--- config.mk ---
export PLATFORM = ihp-sg13g2
export DESIGN_NAME = ultrasonic_distance_ctrl
export DESIGN_NICKNAME = d
export VERILOG_FILES = /design/src/rtl/ultrasonic_distance_ctrl.sv
export SDC_FILE = /design/constraint.sdc
export NUM_CORES = 1
export LEC_CHECK = 0
export BUFFER_PORTS_ARGS = -buffer_cell sg13g2_buf_1
export CORE_MARGIN = 20
export CORE_UTILIZATION = 40
export CTS_CLUSTER_DIAMETER = 30
export CTS_CLUSTER_SIZE = 4
export DETAILED_ROUTE_END_ITERATION = 7
export PLACE_DENSITY_LB_ADDON = 0.3
export RECOVER_POWER = 50
export SYNTH_ARGS = -nofsm -noshare
export SYNTH_HDL_FRONTEND = slang
export SYNTH_SLANG_ARGS = --single-unit
--- constraint.sdc ---
create_clock -name clk -period 3.33 [get_ports clk]
set_clock_uncertainty 0.1 [all_clocks]
set_input_delay 0 -clock clk [delete_from_list [all_inputs] [get_ports clk]]
set_output_delay 0 -clock clk [all_outputs]
set_load 0.05 [all_outputs]
--- src/rtl/ultrasonic_distance_ctrl.sv ---
// HC-SR04 style ranger: trigger, echo timing, cm conversion, timeout flag.
// Define ULTRASONIC_AUTO_EN to free-run measurements without start pulses.
module ultrasonic_distance_ctrl #(
  parameter int CLK_FREQ   = 100_000_000,
  parameter int TRIG_US    = 10,
  parameter int US_PER_CM  = 58,
  parameter int MAX_CM     = 400,
  parameter int TIMEOUT_US = 30_000,
  parameter int COOL_MS    = 60
) (
  input  logic       clk,
  input  logic       reset,
  input  logic       start,
  input  logic       echo,
  output logic       trigger,
  output logic [8:0] distance,
  output logic       dist_valid,
  output logic       busy,
  output logic       err
);

  localparam int DIV     = CLK_FREQ / 1_000_000;
  localparam int COOL_US = COOL_MS * 1000;
  localparam int UMAX0   = (TIMEOUT_US > COOL_US) ? TIMEOUT_US : COOL_US;
  localparam int UMAX    = (UMAX0 > TRIG_US) ? UMAX0 : TRIG_US;
  localparam int UW      = $clog2(UMAX + 1);
  localparam int DW      = (DIV > 1) ? $clog2(DIV) : 1;
  localparam int SW      = (US_PER_CM > 1) ? $clog2(US_PER_CM) : 1;

  localparam logic [DW-1:0] DIV_LAST  = DW'(DIV - 1);
  localparam logic [UW-1:0] TRIG_LAST = UW'(TRIG_US - 1);
  localparam logic [UW-1:0] TO_LAST   = UW'(TIMEOUT_US - 1);
  localparam logic [UW-1:0] COOL_LAST = UW'(COOL_US - 1);
  localparam logic [SW-1:0] SUB_LAST  = SW'(US_PER_CM - 1);
  localparam logic [8:0]    CM_MAX    = 9'(MAX_CM);

  typedef enum logic [2:0] {
    S_IDLE,
    S_TRIG,
    S_WAIT,
    S_MEAS,
    S_DONE,
    S_COOL
  } state_t;

  state_t state, state_n;

  logic [DW-1:0] div_cnt;
  logic          tick_us;
  logic [UW-1:0] us_cnt;
  logic [2:0]    echo_sh;
  logic          echo_rise;
  logic          echo_fall;
  logic [8:0]    cm, cm_nxt;
  logic [SW-1:0] sub, sub_nxt;
  logic          go;
  logic          us_clr;
  logic          meas_clr;
  logic          load_dist;
  logic          set_err;

  assign tick_us   = (div_cnt == DIV_LAST);
  assign echo_rise = echo_sh[1] & ~echo_sh[2];
  assign echo_fall = ~echo_sh[1] & echo_sh[2];

  assign trigger    = (state == S_TRIG);
  assign dist_valid = (state == S_DONE);
  assign busy       = (state != S_IDLE);

`ifdef ULTRASONIC_AUTO_EN
  assign go = 1'b1;
`else
  assign go = start;
`endif

  // free-running microsecond tick divider
  always_ff @(posedge clk or negedge reset) begin
    if (!reset) div_cnt <= '0;
    else if (tick_us) div_cnt <= '0;
    else div_cnt <= div_cnt + DW'(1);
  end

  // 2-flop echo synchroniser plus previous sample for edges
  always_ff @(posedge clk or negedge reset) begin
    if (!reset) echo_sh <= '0;
    else echo_sh <= {echo_sh[1:0], echo};
  end

  // microsecond counter shared by trigger, timeout and cool-down
  always_ff @(posedge clk or negedge reset) begin
    if (!reset) us_cnt <= '0;
    else if (us_clr) us_cnt <= '0;
    else if (tick_us) us_cnt <= us_cnt + UW'(1);
  end

  // next value of the cm/sub pair, including this cycle's tick
  always_comb begin
    sub_nxt = sub;
    cm_nxt  = cm;
    if (tick_us) begin
      if (sub == SUB_LAST) begin
        sub_nxt = '0;
        if (cm != CM_MAX) cm_nxt = cm + 9'd1;
      end else begin
        sub_nxt = sub + SW'(1);
      end
    end
  end

  // echo width accumulators
  always_ff @(posedge clk or negedge reset) begin
    if (!reset) begin
      cm  <= '0;
      sub <= '0;
    end else if (meas_clr) begin
      cm  <= '0;
      sub <= '0;
    end else if (state == S_MEAS) begin
      cm  <= cm_nxt;
      sub <= sub_nxt;
    end
  end

  // result and sticky timeout flag
  always_ff @(posedge clk or negedge reset) begin
    if (!reset) begin
      distance <= '0;
      err      <= 1'b0;
    end else if (load_dist) begin
      distance <= cm_nxt;
      err      <= 1'b0;
    end else if (set_err) begin
      err      <= 1'b1;
    end
  end

  // state register
  always_ff @(posedge clk or negedge reset) begin
    if (!reset) state <= S_IDLE;
    else state <= state_n;
  end

  // next-state and control strobes
  always_comb begin
    state_n   = state;
    us_clr    = 1'b0;
    meas_clr  = 1'b0;
    load_dist = 1'b0;
    set_err   = 1'b0;
    unique case (state)
      S_IDLE: begin
        if (go) begin
          state_n = S_TRIG;
          us_clr  = 1'b1;
        end
      end
      S_TRIG: begin
        if (tick_us && us_cnt == TRIG_LAST) begin
          state_n = S_WAIT;
          us_clr  = 1'b1;
        end
      end
      S_WAIT: begin
        if (echo_rise) begin
          state_n  = S_MEAS;
          us_clr   = 1'b1;
          meas_clr = 1'b1;
        end else if (tick_us && us_cnt == TO_LAST) begin
          state_n = S_COOL;
          us_clr  = 1'b1;
          set_err = 1'b1;
        end
      end
      S_MEAS: begin
        if (echo_fall) begin
          state_n   = S_DONE;
          load_dist = 1'b1;
        end else if (tick_us && us_cnt == TO_LAST) begin
          state_n = S_COOL;
          us_clr  = 1'b1;
          set_err = 1'b1;
        end
      end
      S_DONE: begin
        state_n = S_COOL;
        us_clr  = 1'b1;
      end
      S_COOL: begin
        if (tick_us && us_cnt == COOL_LAST) state_n = S_IDLE;
      end
      default: state_n = S_IDLE;
    endcase
  end

endmodule

==> run_results.csv, run 1 <==
group,metric,value,unit
critical_path,reg2reg_depth,6,
placed_design,pre_cts_ws,1787,ps
yosys,synth_warnings,1,
floorplan,tap-cell-count,0,
yosys,synth_top_area_share,48.94,%
sta,max_freq,0.6473,GHz
placed_design,dp_hpwl,6591,um
power_and_ir_drop,power_density,198.0,mW/mm^2
sta,fin_ws,1785,ps
floorplan,initial_core_util,41.20,%
route,drcViolationCount,0,
sta,fin_tns_setup,0,ps
yosys,ys_top_cells_by_count,"dfrbpq_1 (54), nor2_1 (46), a21oi_1 (21), nand3_1 (21), xnor2_1 (19)",
clock_tree,clk_latency,240,ps
clock_tree,cts-buffers-inserted,9,
clock_tree,cts_buffer_depth,2,
grt,track_usage,5.175,%
sta,hold_viol,0,
worst_hold_path,hold_class,"input pin to asynchronous set/reset pin",
layout,drive_gt1_share,5.785,%
sta,drv_fanout,0,
job,max-cap-violations,0,
grt,grt.overflow.total,0,
critical_path,required,3360,ps
layout,areaGrowthSynthToFinish,5.035,%
yosys,syn_nets,332,
route,routedWlPerCell,24.17,um
route,wl_metal2,4779,um
critical_path,critPathMaxFanout,7,
power_and_ir_drop,leakagePower,480.8,nW
yosys,syn_avg_cell_area,16.48,sq um
sta,fin_crit_sh,46.39,%
layout,diodes,0,
route,ant_nets,0,
grt,grt_max_degree,9,
floorplan,core-area,0.01312,sq mm
yosys,netlist_area,0.005405,sq mm
critical_path,critical_path_class,"flop to flop",
yosys,yosysTopAreaCell,"dfrbpq_1",
route,route.metal3.wl,3885,um
placed_design,numPortBuffers,16,
yosys,ys.flop_type,"dfrbpq_1",
sta,worstMarginPinSlew,342.3,ps
sta,min_period,1545,ps
route,dr.pass1.iters,4,
clock_tree,cts_tree,"done",
layout,nets,367,
sta,rsz0062_at_grt,"no",
run_status,status,"completed",
clock_tree,clockRootBuffer,"buf_4",
grt,grt_pass1_vias,2476,
yosys,yosysMostFrequentCell,"dfrbpq_1",
critical_path,cp.arrival,1570,ps
floorplan,die_area,0.02441,sq mm
power_and_ir_drop,ir_drop,1.785,mV
route,wl_metal4,110,um
route,wl,8775,um
route,drt_iter0_drc,116,
clock_tree,cts_htree_levels,3,
clock_tree,clk_pin_slew,50,ps
grt,antenna_found_initial,0,
layout,fillers,813,
clock_tree,numClockSinks,54,
route,num_vias,2382,
layout,multiInputGateArea,0.002529,sq mm
yosys,synthCells,328,
yosys,ys_types,35,
placed_design,gp_congestion,0.4595,
floorplan,die_h,156.2,um
clock_tree,ctsResizeCount,0,
sta,slew_headroom,86.35,%
floorplan,placementRows,30,
floorplan,dieWidth,156.2,um
yosys,ys_seq_area_share,48.94,%
critical_path,setup.worst_path.end_class,"flop",
yosys,synth-seq-cells,54,
route,routed_via_density,6.562,
yosys,synthTopCellsByArea,"dfrbpq_1 (49%), nor2_1 (6.2%), xnor2_1 (5.1%)",
floorplan,ios,17,
sta,drv_slew,0,
grt,grt_pass1_wl,14650,um
layout,register_area,0.002645,sq mm
critical_path,start_kind,"flop",
layout,post-route-util,43.28,%
sta,setup_viol,0,
sequential cells by signal (all words and copies together), names as in the netlist:
name	cells
div_cnt	7
err	1
sub	6
distance	9
state	3
cm	9
us_cnt	16
echo_sh	3
per-stage QoR:
step	std cells	power, mW	area (sq um)	hold slack (ps)
finish	363	1.124	5677	55.38
global route	363	1.156	5677	62.84
CTS	363	1.135	5677	63.73
detailed placement	350	0.8931	5503	-16.07
global placement	350	0.8930	5503	-14.52
floorplan	328	0.8821	5405	-67.77
final cells by class:
class                   count  area share [%]
flip-flops and latches     54           46.60
multi-input cells         247           44.55
repair buffers             35           4.794
clock buffers               9           2.301
inverters                  16           1.566
clock inverters             2          0.1918
report_power, final:
group          switching (mW)  internal (mW)
Combinational          0.0101        0.00413
Clock                   0.141          0.102
Sequential           0.000549          0.867
worst paths after layout:
| check | startpoint | to | slack [ps] |
|---|---|---|---|
| max in group asynchronous | reset | sub[5]$_DFFE_PN0P_ | 2560 |
| max | div_cnt[4]$_DFF_PN0_ | cm[6]$_DFFE_PN0P_ | 1790 |
| max reg2reg | div_cnt[4]$_DFF_PN0_ | cm[6]$_DFFE_PN0P_ | 1790 |
| min in group clk | echo_sh[0]$_DFF_PN0_ | echo_sh[1]$_DFF_PN0_ | 90 |
| min reg2reg | echo_sh[0]$_DFF_PN0_ | echo_sh[1]$_DFF_PN0_ | 90 |
| min | reset | div_cnt[1]$_DFF_PN0_ | 60 |
what timing repair did:
| action | 4_1_cts | 5_1_grt |
|---|---|---|
| hold endpoints to repair | 2 | 0 |
| setup buffers | 0 | 0 |
| setup endpoints to repair | 0 | 0 |
| hold buffers | 2 | 0 |
per-layer routing:
metal / track usage, % / up-vias / part of all wire, %
Metal4: 0 / 0 / 1.3
Metal3: 8.220 / 31 / 44
Metal2: 13.05 / 1098 / 54
Metal1: - / 1253 / -
Metal5: 0 / - / 0
kinds of logic (layout without fill, tap and decap cells):
| logic type | count (synthesis) | count (layout) | share of synthesized area [%] |
|---|---|---|---|
| compound gates | 48 | 48 | 8.760 |
| xor+xnor | 29 | 29 | 7.788 |
| mux | 3 | 3 | 1.007 |
| simple gates | 167 | 167 | 29.24 |
| buf+inv | 27 | 62 | 4.263 |
| flops | 54 | 54 | 48.94 |
worst max-delay path: stages, from the launching register on:
cell and delay (ps):
dfrbpq_1 230, nand3b_1 200, nor3_2 210, buf_1 200, nand4_1 220, a21o_1 160
a21o_1 110
cells in the final DEF, fill, tap and decap left out, types with 3 or more instances in the layout:
cell type  count
dfrbpq_1      54
nor2_1        46
buf_1         33
nand3_1       21
a21oi_1       21
xnor2_1       19
inv_1         17
o21ai_1       16
nand4_1       16
nand2_1       15
and2_1        13
xor2_1        10
nor4_1         9
buf_4          9
a21o_1         8
nor2b_1        7
nor3_1         7
and4_1         5
nand3b_1       4
nor3_2         4
nand2b_1       4
or2_1          4
nand2_2        3
mux2_1         3
(Power assumes the default switching activity.)
==> run 2, diff against run 1 <==
--- a/config.mk
+++ b/config.mk
@@ -5,6 +5,7 @@
 export SDC_FILE = /design/constraint.sdc
 export NUM_CORES = 1
 export LEC_CHECK = 0
+export ABC_AREA = 1
 export BUFFER_PORTS_ARGS = -buffer_cell sg13g2_buf_1
 export CORE_MARGIN = 20
 export CORE_UTILIZATION = 40
==> constraint.sdc (replaced) <==
create_clock -name clk -period 1.3 [get_ports clk]
set_clock_uncertainty 0.1 [all_clocks]
set_input_delay 0 -clock clk [delete_from_list [all_inputs] [get_ports clk]]
set_output_delay 0 -clock clk [all_outputs]
set_load 0.05 [all_outputs]
==> run_results.csv, run 2 <==
group,metric,value,unit
run_status,status,"complete, but fails checks",
run_status,violations,"negative setup slack",
power_and_ir_drop,switchingPower,0.7972,mW
placed_design,dp_hpwl,6255,um
yosys,synth_warnings,1,
sta,worstMarginPinSlew,224.2,ps
yosys,ys_types,28,
route,routedWlPerCell,18.49,um
clock_tree,clk_latency,240,ps
floorplan,dieWidth,151.1,um
power_and_ir_drop,p_total,3.634,mW
layout,layout_commonest_cell,"buf_1",
yosys,synth-seq-cells,54,
sta,drv_fanout,0,
power_and_ir_drop,p_sw_share,21.94,%
sta,fin_crit_sh,107.5,%
yosys,synth-simple-area-share,29.39,%
grt,antenna_found_initial,0,
layout,nets,446,
yosys,netlist_area,0.004939,sq mm
yosys,synth_mux_area_share,2.572,%
grt,grt.overflow.total,0,
layout,largestRegisters,"us_cnt (16), cm (9), distance (9)",
power_and_ir_drop,pwr-share-comb,17.4,%
yosys,yosysTopAreaCell,"dfrbpq_1",
yosys,synth_top_area_share,53.56,%
sta,hold_viol,0,
floorplan,ios,17,
grt,track_usage,5.225,%
route,drcViolationCount,0,
layout,post-route-util,53.17,%
grt,grt_max_degree,9,
floorplan,die_h,151.1,um
critical_path,crit_start,"div_cnt[3]$_DFF_PN0_",
route,num_vias,2412,
critical_path,setup.worst_path.end_class,"flop",
floorplan,initial_core_util,42.08,%
floorplan,die_area,0.02284,sq mm
power_and_ir_drop,seqPwrFrac,64.0,%
yosys,yosysMostFrequentCell,"inv_1",
placed_design,gp_congestion,0.4815,
sta,min_period,1397,ps
route,dr.pass1.iters,4,
route,route.metal3.wl,3659,um
sta,fin_tns_setup,-797.3,ps
route,routed_via_density,5.396,
yosys,synthTopCellsByArea,"dfrbpq_1 (54%), nor2_1 (7.3%), nand2_1 (6.3%)",
layout,drive_gt1_share,19.69,%
clock_tree,clockRootBuffer,"buf_4",
clock_tree,numClockSinks,54,
power_and_ir_drop,ir_drop,7.275,mV
power_and_ir_drop,power_density,582.4,mW/mm^2
worst_hold_path,hold_class,"flop to flop",
yosys,synth_compound_area_share,4.848,%
critical_path,critPathMaxFanout,3,
floorplan,tap-cell-count,0,
layout,fillers,699,
route,ant_nets,0,
yosys,synthCells,326,
clock_tree,cts-buffers-inserted,9,
route,drt_iter0_drc,101,
grt,grt_pass1_wl,13580,um
sta,rsz0062_at_grt,"yes",
yosys,ys_top_cells_by_count,"inv_1 (56), dfrbpq_1 (54), nor2_1 (50)",
route,wl_metal4,119,um
critical_path,cp.arrival,1430,ps
yosys,ys_seq_area_share,53.56,%
sta,slew_headroom,91.06,%
route,wl,8263,um
layout,final_cell_mix,"buf_1 (92), inv_1 (53), dfrbpq_1 (50)",
sta,max_freq,0.7157,GHz
power_and_ir_drop,p_int,2.836,mW
yosys,synth_xor_xnor_area_share,2.057,%
clock_tree,cts_tree,"done",
critical_path,reg2reg_from,"div_cnt[3]$_DFF_PN0_",
sta,drv_slew,0,
critical_path,required,1330,ps
layout,largest_reg_flops,16,
sta,holdWs,100.6,ps
sta,fin_ws,-97.26,ps
yosys,syn_avg_cell_area,15.15,sq um
layout,diodes,0,
floorplan,placementRows,28,
placed_design,numPortBuffers,16,
power_and_ir_drop,leakagePower,365.2,nW
route,wl_metal2,4483,um
placed_design,pre_cts_ws,-117.8,ps
yosys,ys.flop_type,"dfrbpq_1",
sta,setup_viol,25,
clock_tree,cts_htree_levels,3,
job,max-cap-violations,0,
layout,areaGrowthSynthToFinish,26.34,%
power_and_ir_drop,p_clk_share,18.6,%
layout,top_register,"us_cnt",
worst_hold_path,hold_start,"echo_sh[0]$_DFF_PN0_",
grt,grt_pass1_vias,2513,
floorplan,core-area,0.01174,sq mm
clock_tree,cts_buffer_depth,2,
critical_path,start_kind,"flop",
yosys,synth_comb_area_leader,"simple AND/OR/NAND/NOR gates",
clock_tree,clk_pin_slew,50,ps
critical_path,critical_path_class,"flop to flop",
yosys,syn_nets,330,
==> run 2: cell types whose count changed after synthesis, sizes merged, moves of 9 or more <==
cell,previous run,this run
a21oi,21,10
and2,13,1
inv,16,59
nand2,18,48
nand3,21,12
nor3,11,33
xnor2,19,5
==> run 2: critical path, stage by stage, from the launching register on <==
cell      delay (ps)
dfrbpq_2         200
inv_4             30
nand2_2           50
nor2_2            50
nand2_2           80
nor3_2           100
nand3_1          150
nor3_2           150
nand4_1          210
nand2_1           80
nand2_1           50
nor2_1            50
==> run 2: timing repair <==
item / CTS / global route
hold buffers: 2 / 1
resized for setup: 20 / 35
hold endpoints to repair: 3 / 4
setup endpoints to repair: 27 / 43
setup buffers: 6 / 4
cloned: 0 / 0
pin swaps: 4 / 7
==> run 2: cell families after synthesis <==
kind of cell,Yosys count
compound gates,26
xor+xnor,7
buf+inv,62
flops,54
mux,7
simple gates,170
==> run 2: final timing paths <==
kind / cells after the start / slack [ps] / end
setup / recovery: 11 / -100 / us_cnt[15]$_DFFE_PN0P_
hold / removal: 0 / 100 / echo_sh[1]$_DFF_PN0_
setup reg to reg: 11 / -100 / us_cnt[15]$_DFFE_PN0P_
hold reg to reg: 0 / 100 / echo_sh[1]$_DFF_PN0_
max in group asynchronous: 4 / 440 / cm[3]$_DFFE_PN0P_
min in group asynchronous: 2 / 360 / echo_sh[0]$_DFF_PN0_
==> run 2: area by class of cell <==
class / count / area (sq um) / area share, %
Sequential cell: 54 / 2653 / 42.51
Multi-Input combinational cell: 210 / 2103 / 33.70
Timing Repair Buffer: 108 / 956.2 / 15.32
Inverter: 59 / 350.2 / 5.612
Clock buffer: 14 / 166.9 / 2.675
Clock inverter: 2 / 10.89 / 0.1745
==> run 2: layer usage <==
layer	part of all wire [%]	global-route usage, %	vias up
Metal5	0	0	-
Metal4	1.4	0	0
Metal3	44	8.873	27
Metal2	54	12.40	1056
Metal1	-	-	1329
==> run 2: power groups by stage <==
stage	Clock (mW)	Sequential [mW]	Combinational, mW
finish	0.674	2.33	0.633
global route	0.756	2.33	0.694
CTS	0.695	2.32	0.622
detailed placement	0	2.36	0.538
global placement	0	2.36	0.531
floorplan	0	2.39	0.321
==> run 2: through the flow <==
step / std cells / cell area [sq um]
after floorplan: 326 / 4962
after CTS: 443 / 6060
after global placement: 419 / 5670
final: 447 / 6240
after detailed placement: 419 / 5670
after global routing: 447 / 6240
==> run 3, diff against run 2 <==
--- a/config.mk
+++ b/config.mk
@@ -8,7 +8,7 @@
 export ABC_AREA = 1
 export BUFFER_PORTS_ARGS = -buffer_cell sg13g2_buf_1
 export CORE_MARGIN = 20
-export CORE_UTILIZATION = 40
+export CORE_UTILIZATION = 54
 export CTS_CLUSTER_DIAMETER = 30
 export CTS_CLUSTER_SIZE = 4
 export DETAILED_ROUTE_END_ITERATION = 7
==> run_results.csv, run 3 (synthesis gave the netlist of run 2 again) <==
group,metric,value,unit
power_and_ir_drop,pwr-share-comb,17.4,%
critical_path,critPathMaxFanout,5,
layout,final_cell_mix,"buf_1 (104), inv_1 (54), dfrbpq_1 (49)",
layout,layout_commonest_cell,"buf_1",
layout,drive_gt1_share,16.19,%
sta,rsz0062_at_grt,"yes",
grt,use_metal2,17.60,%
power_and_ir_drop,p_int,2.831,mW
power_and_ir_drop,seqPwrFrac,64.3,%
route,drt_iter0_drc,181,
layout,nets,450,
grt,grt_max_degree,9,
grt,grt.busiest_layer,"Metal2",
clock_tree,cts_htree_levels,3,
critical_path,cp.arrival,1450,ps
layout,largest_reg_flops,16,
power_and_ir_drop,p_clk_share,18.4,%
route,dr.pass1.iters,4,
grt,track_usage,6.759,%
route,wl_metal2,4878,um
route,wl,8889,um
layout,top_register,"us_cnt",
critical_path,reg2reg_depth,9,
sta,hold_viol,0,
clock_tree,numClockSinks,54,
critical_path,start_kind,"flop",
route,ant_nets,0,
critical_path,critical_path_class,"flop to flop",
floorplan,initial_core_util,57.28,%
route,drcViolationCount,0,
route,route.metal3.wl,3677,um
floorplan,tap-cell-count,0,
critical_path,cpLargestDelayFamily,"simple AND/OR/NAND/NOR gates",
critical_path,cp.depth,9,
run_status,violations,"negative setup slack",
placed_design,dp.cells,416,
floorplan,placementRows,24,
sta,setup_viol,28,
critical_path,critPathMaxStageDelay,220,ps
layout,diodes,0,
grt,grt_pass1_vias,2439,
power_and_ir_drop,leakagePower,185.1,nW
placed_design,numPortBuffers,16,
sta,fin_ws,-139.6,ps
route,routedWlPerCell,19.71,um
job,max-cap-violations,0,
floorplan,die_area,0.01840,sq mm
critical_path,required,1310,ps
critical_path,crit_buf_inv,0,
layout,areaGrowthSynthToFinish,24.80,%
layout,fin_area,0.006164,sq mm
grt,metal3_usage,10.33,%
floorplan,die_h,135.6,um
layout,final_cells,451,
floorplan,core-area,0.008622,sq mm
sta,slew_headroom,90.63,%
clock_tree,cts-buffers-inserted,9,
clock_tree,clk_latency,240,ps
clock_tree,clockRootBuffer,"buf_4",
clock_tree,cts_tree,"done",
clock_tree,clk_pin_slew,50,ps
sta,fin_crit_sh,110.7,%
power_and_ir_drop,p_sw_share,21.90,%
sta,max_freq,0.6947,GHz
sta,drv_slew,0,
worst_hold_path,hold_path_depth,0,
critical_path,setup.worst_path.end_class,"flop",
worst_hold_path,hold_class,"flop to flop",
run_status,status,"complete, but fails checks",
grt,antenna_found_initial,0,
grt,grt_pass1_wl,13970,um
grt,use_metal4,0,%
route,wl_metal4,327,um
sta,worstMarginPinSlew,235.0,ps
sta,drv_fanout,0,
placed_design,gp_congestion,0.4858,
route,routed_via_density,5.517,
grt,grt.overflow.total,0,
floorplan,ios,17,
placed_design,dp_hpwl,6615,um
critical_path,crit_chain,"nand2_2 > nor2_2 > nand2_2 > nor2_2 > nand4_1 > nor3_2 > nand2_1 > xor2_1 > a21oi_1",
critical_path,critPathSlowestCell,"nor3_2",
power_and_ir_drop,switchingPower,0.7937,mW
sta,min_period,1440,ps
power_and_ir_drop,power_density,588.1,mW/mm^2
floorplan,dieWidth,135.6,um
clock_tree,cts_buffer_depth,2,
placed_design,place_area,0.005630,sq mm
power_and_ir_drop,ir_drop,5.583,mV
layout,largestRegisters,"us_cnt (16), cm (9), distance (9)",
route,num_vias,2488,
[run 3: cell types whose count changed in the layout (fill, tap and decap cells not counted), sizes merged]
cell / previous run / this run
buf: 119 / 123
[run 3: area by class of cell]
class                   instances  area [sq um]
clock buffers                  14         166.9
flip-flops and latches         54          2654
repair buffers                112         907.2
inverters                      59         344.7
clock inverters                 2         10.89
multi-input cells             210          2079
fillers                       405          2459
[run 3: per-layer routing]
layer / part of all wire [%] / up-vias
Metal1: - / 1339
Metal2: 55 / 1086
Metal3: 41 / 61
Metal4: 3.7 / 2
Metal5: 0.067 / -
[run 3: worst paths after layout]
| kind | endpoint | from | slack (ps) |
|---|---|---|---|
| worst min register to register | echo_sh[1]$_DFF_PN0_ | echo_sh[0]$_DFF_PN0_ | 110 |
| worst max-delay path | distance[7]$_DFFE_PN0P_ | div_cnt[5]$_DFF_PN0_ | -140 |
| worst max register to register | distance[7]$_DFFE_PN0P_ | div_cnt[5]$_DFF_PN0_ | -140 |
| worst min-delay path | echo_sh[1]$_DFF_PN0_ | echo_sh[0]$_DFF_PN0_ | 110 |
| max in group asynchronous | echo_sh[1]$_DFF_PN0_ | reset | 290 |
| min in group asynchronous | echo_sh[0]$_DFF_PN0_ | reset | 340 |
[run 3: power groups by stage]
stage          registers, mW  logic [mW]  clock network [mW]
2_1_floorplan           2.39       0.321                   0
3_3_place_gp            2.36       0.527                   0
3_5_place_dp            2.36       0.541                   0
4_1_cts                 2.33       0.609               0.682
5_1_grt                 2.33       0.681               0.747
6_report                2.33       0.630               0.665
[run 3: stage by stage]
step                hold slack [ps]  worst slack [ps]  setup TNS, ps  utilization [%]  power [mW]
floorplan                    -67.77            -76.23         -403.2                -       2.712
global placement             -12.97            -66.97          -1200            65.30       2.886
detailed placement           -12.21            -137.9          -2624            65.30       2.904
CTS                           1.285            -59.25         -706.7            70.10       3.620
global route                  105.8            -217.6          -4271            71.49       3.759
finish                        112.0            -139.6          -1111            71.49       3.625
[run 3: what timing repair did]
action,in CTS,in global routing
cloned,0,0
hold endpoints to repair,3,1
setup buffers,10,7
hold buffers,2,1
endpoints found under the setup margin,32,44
pin swaps,6,8
gates resized for setup,20,22
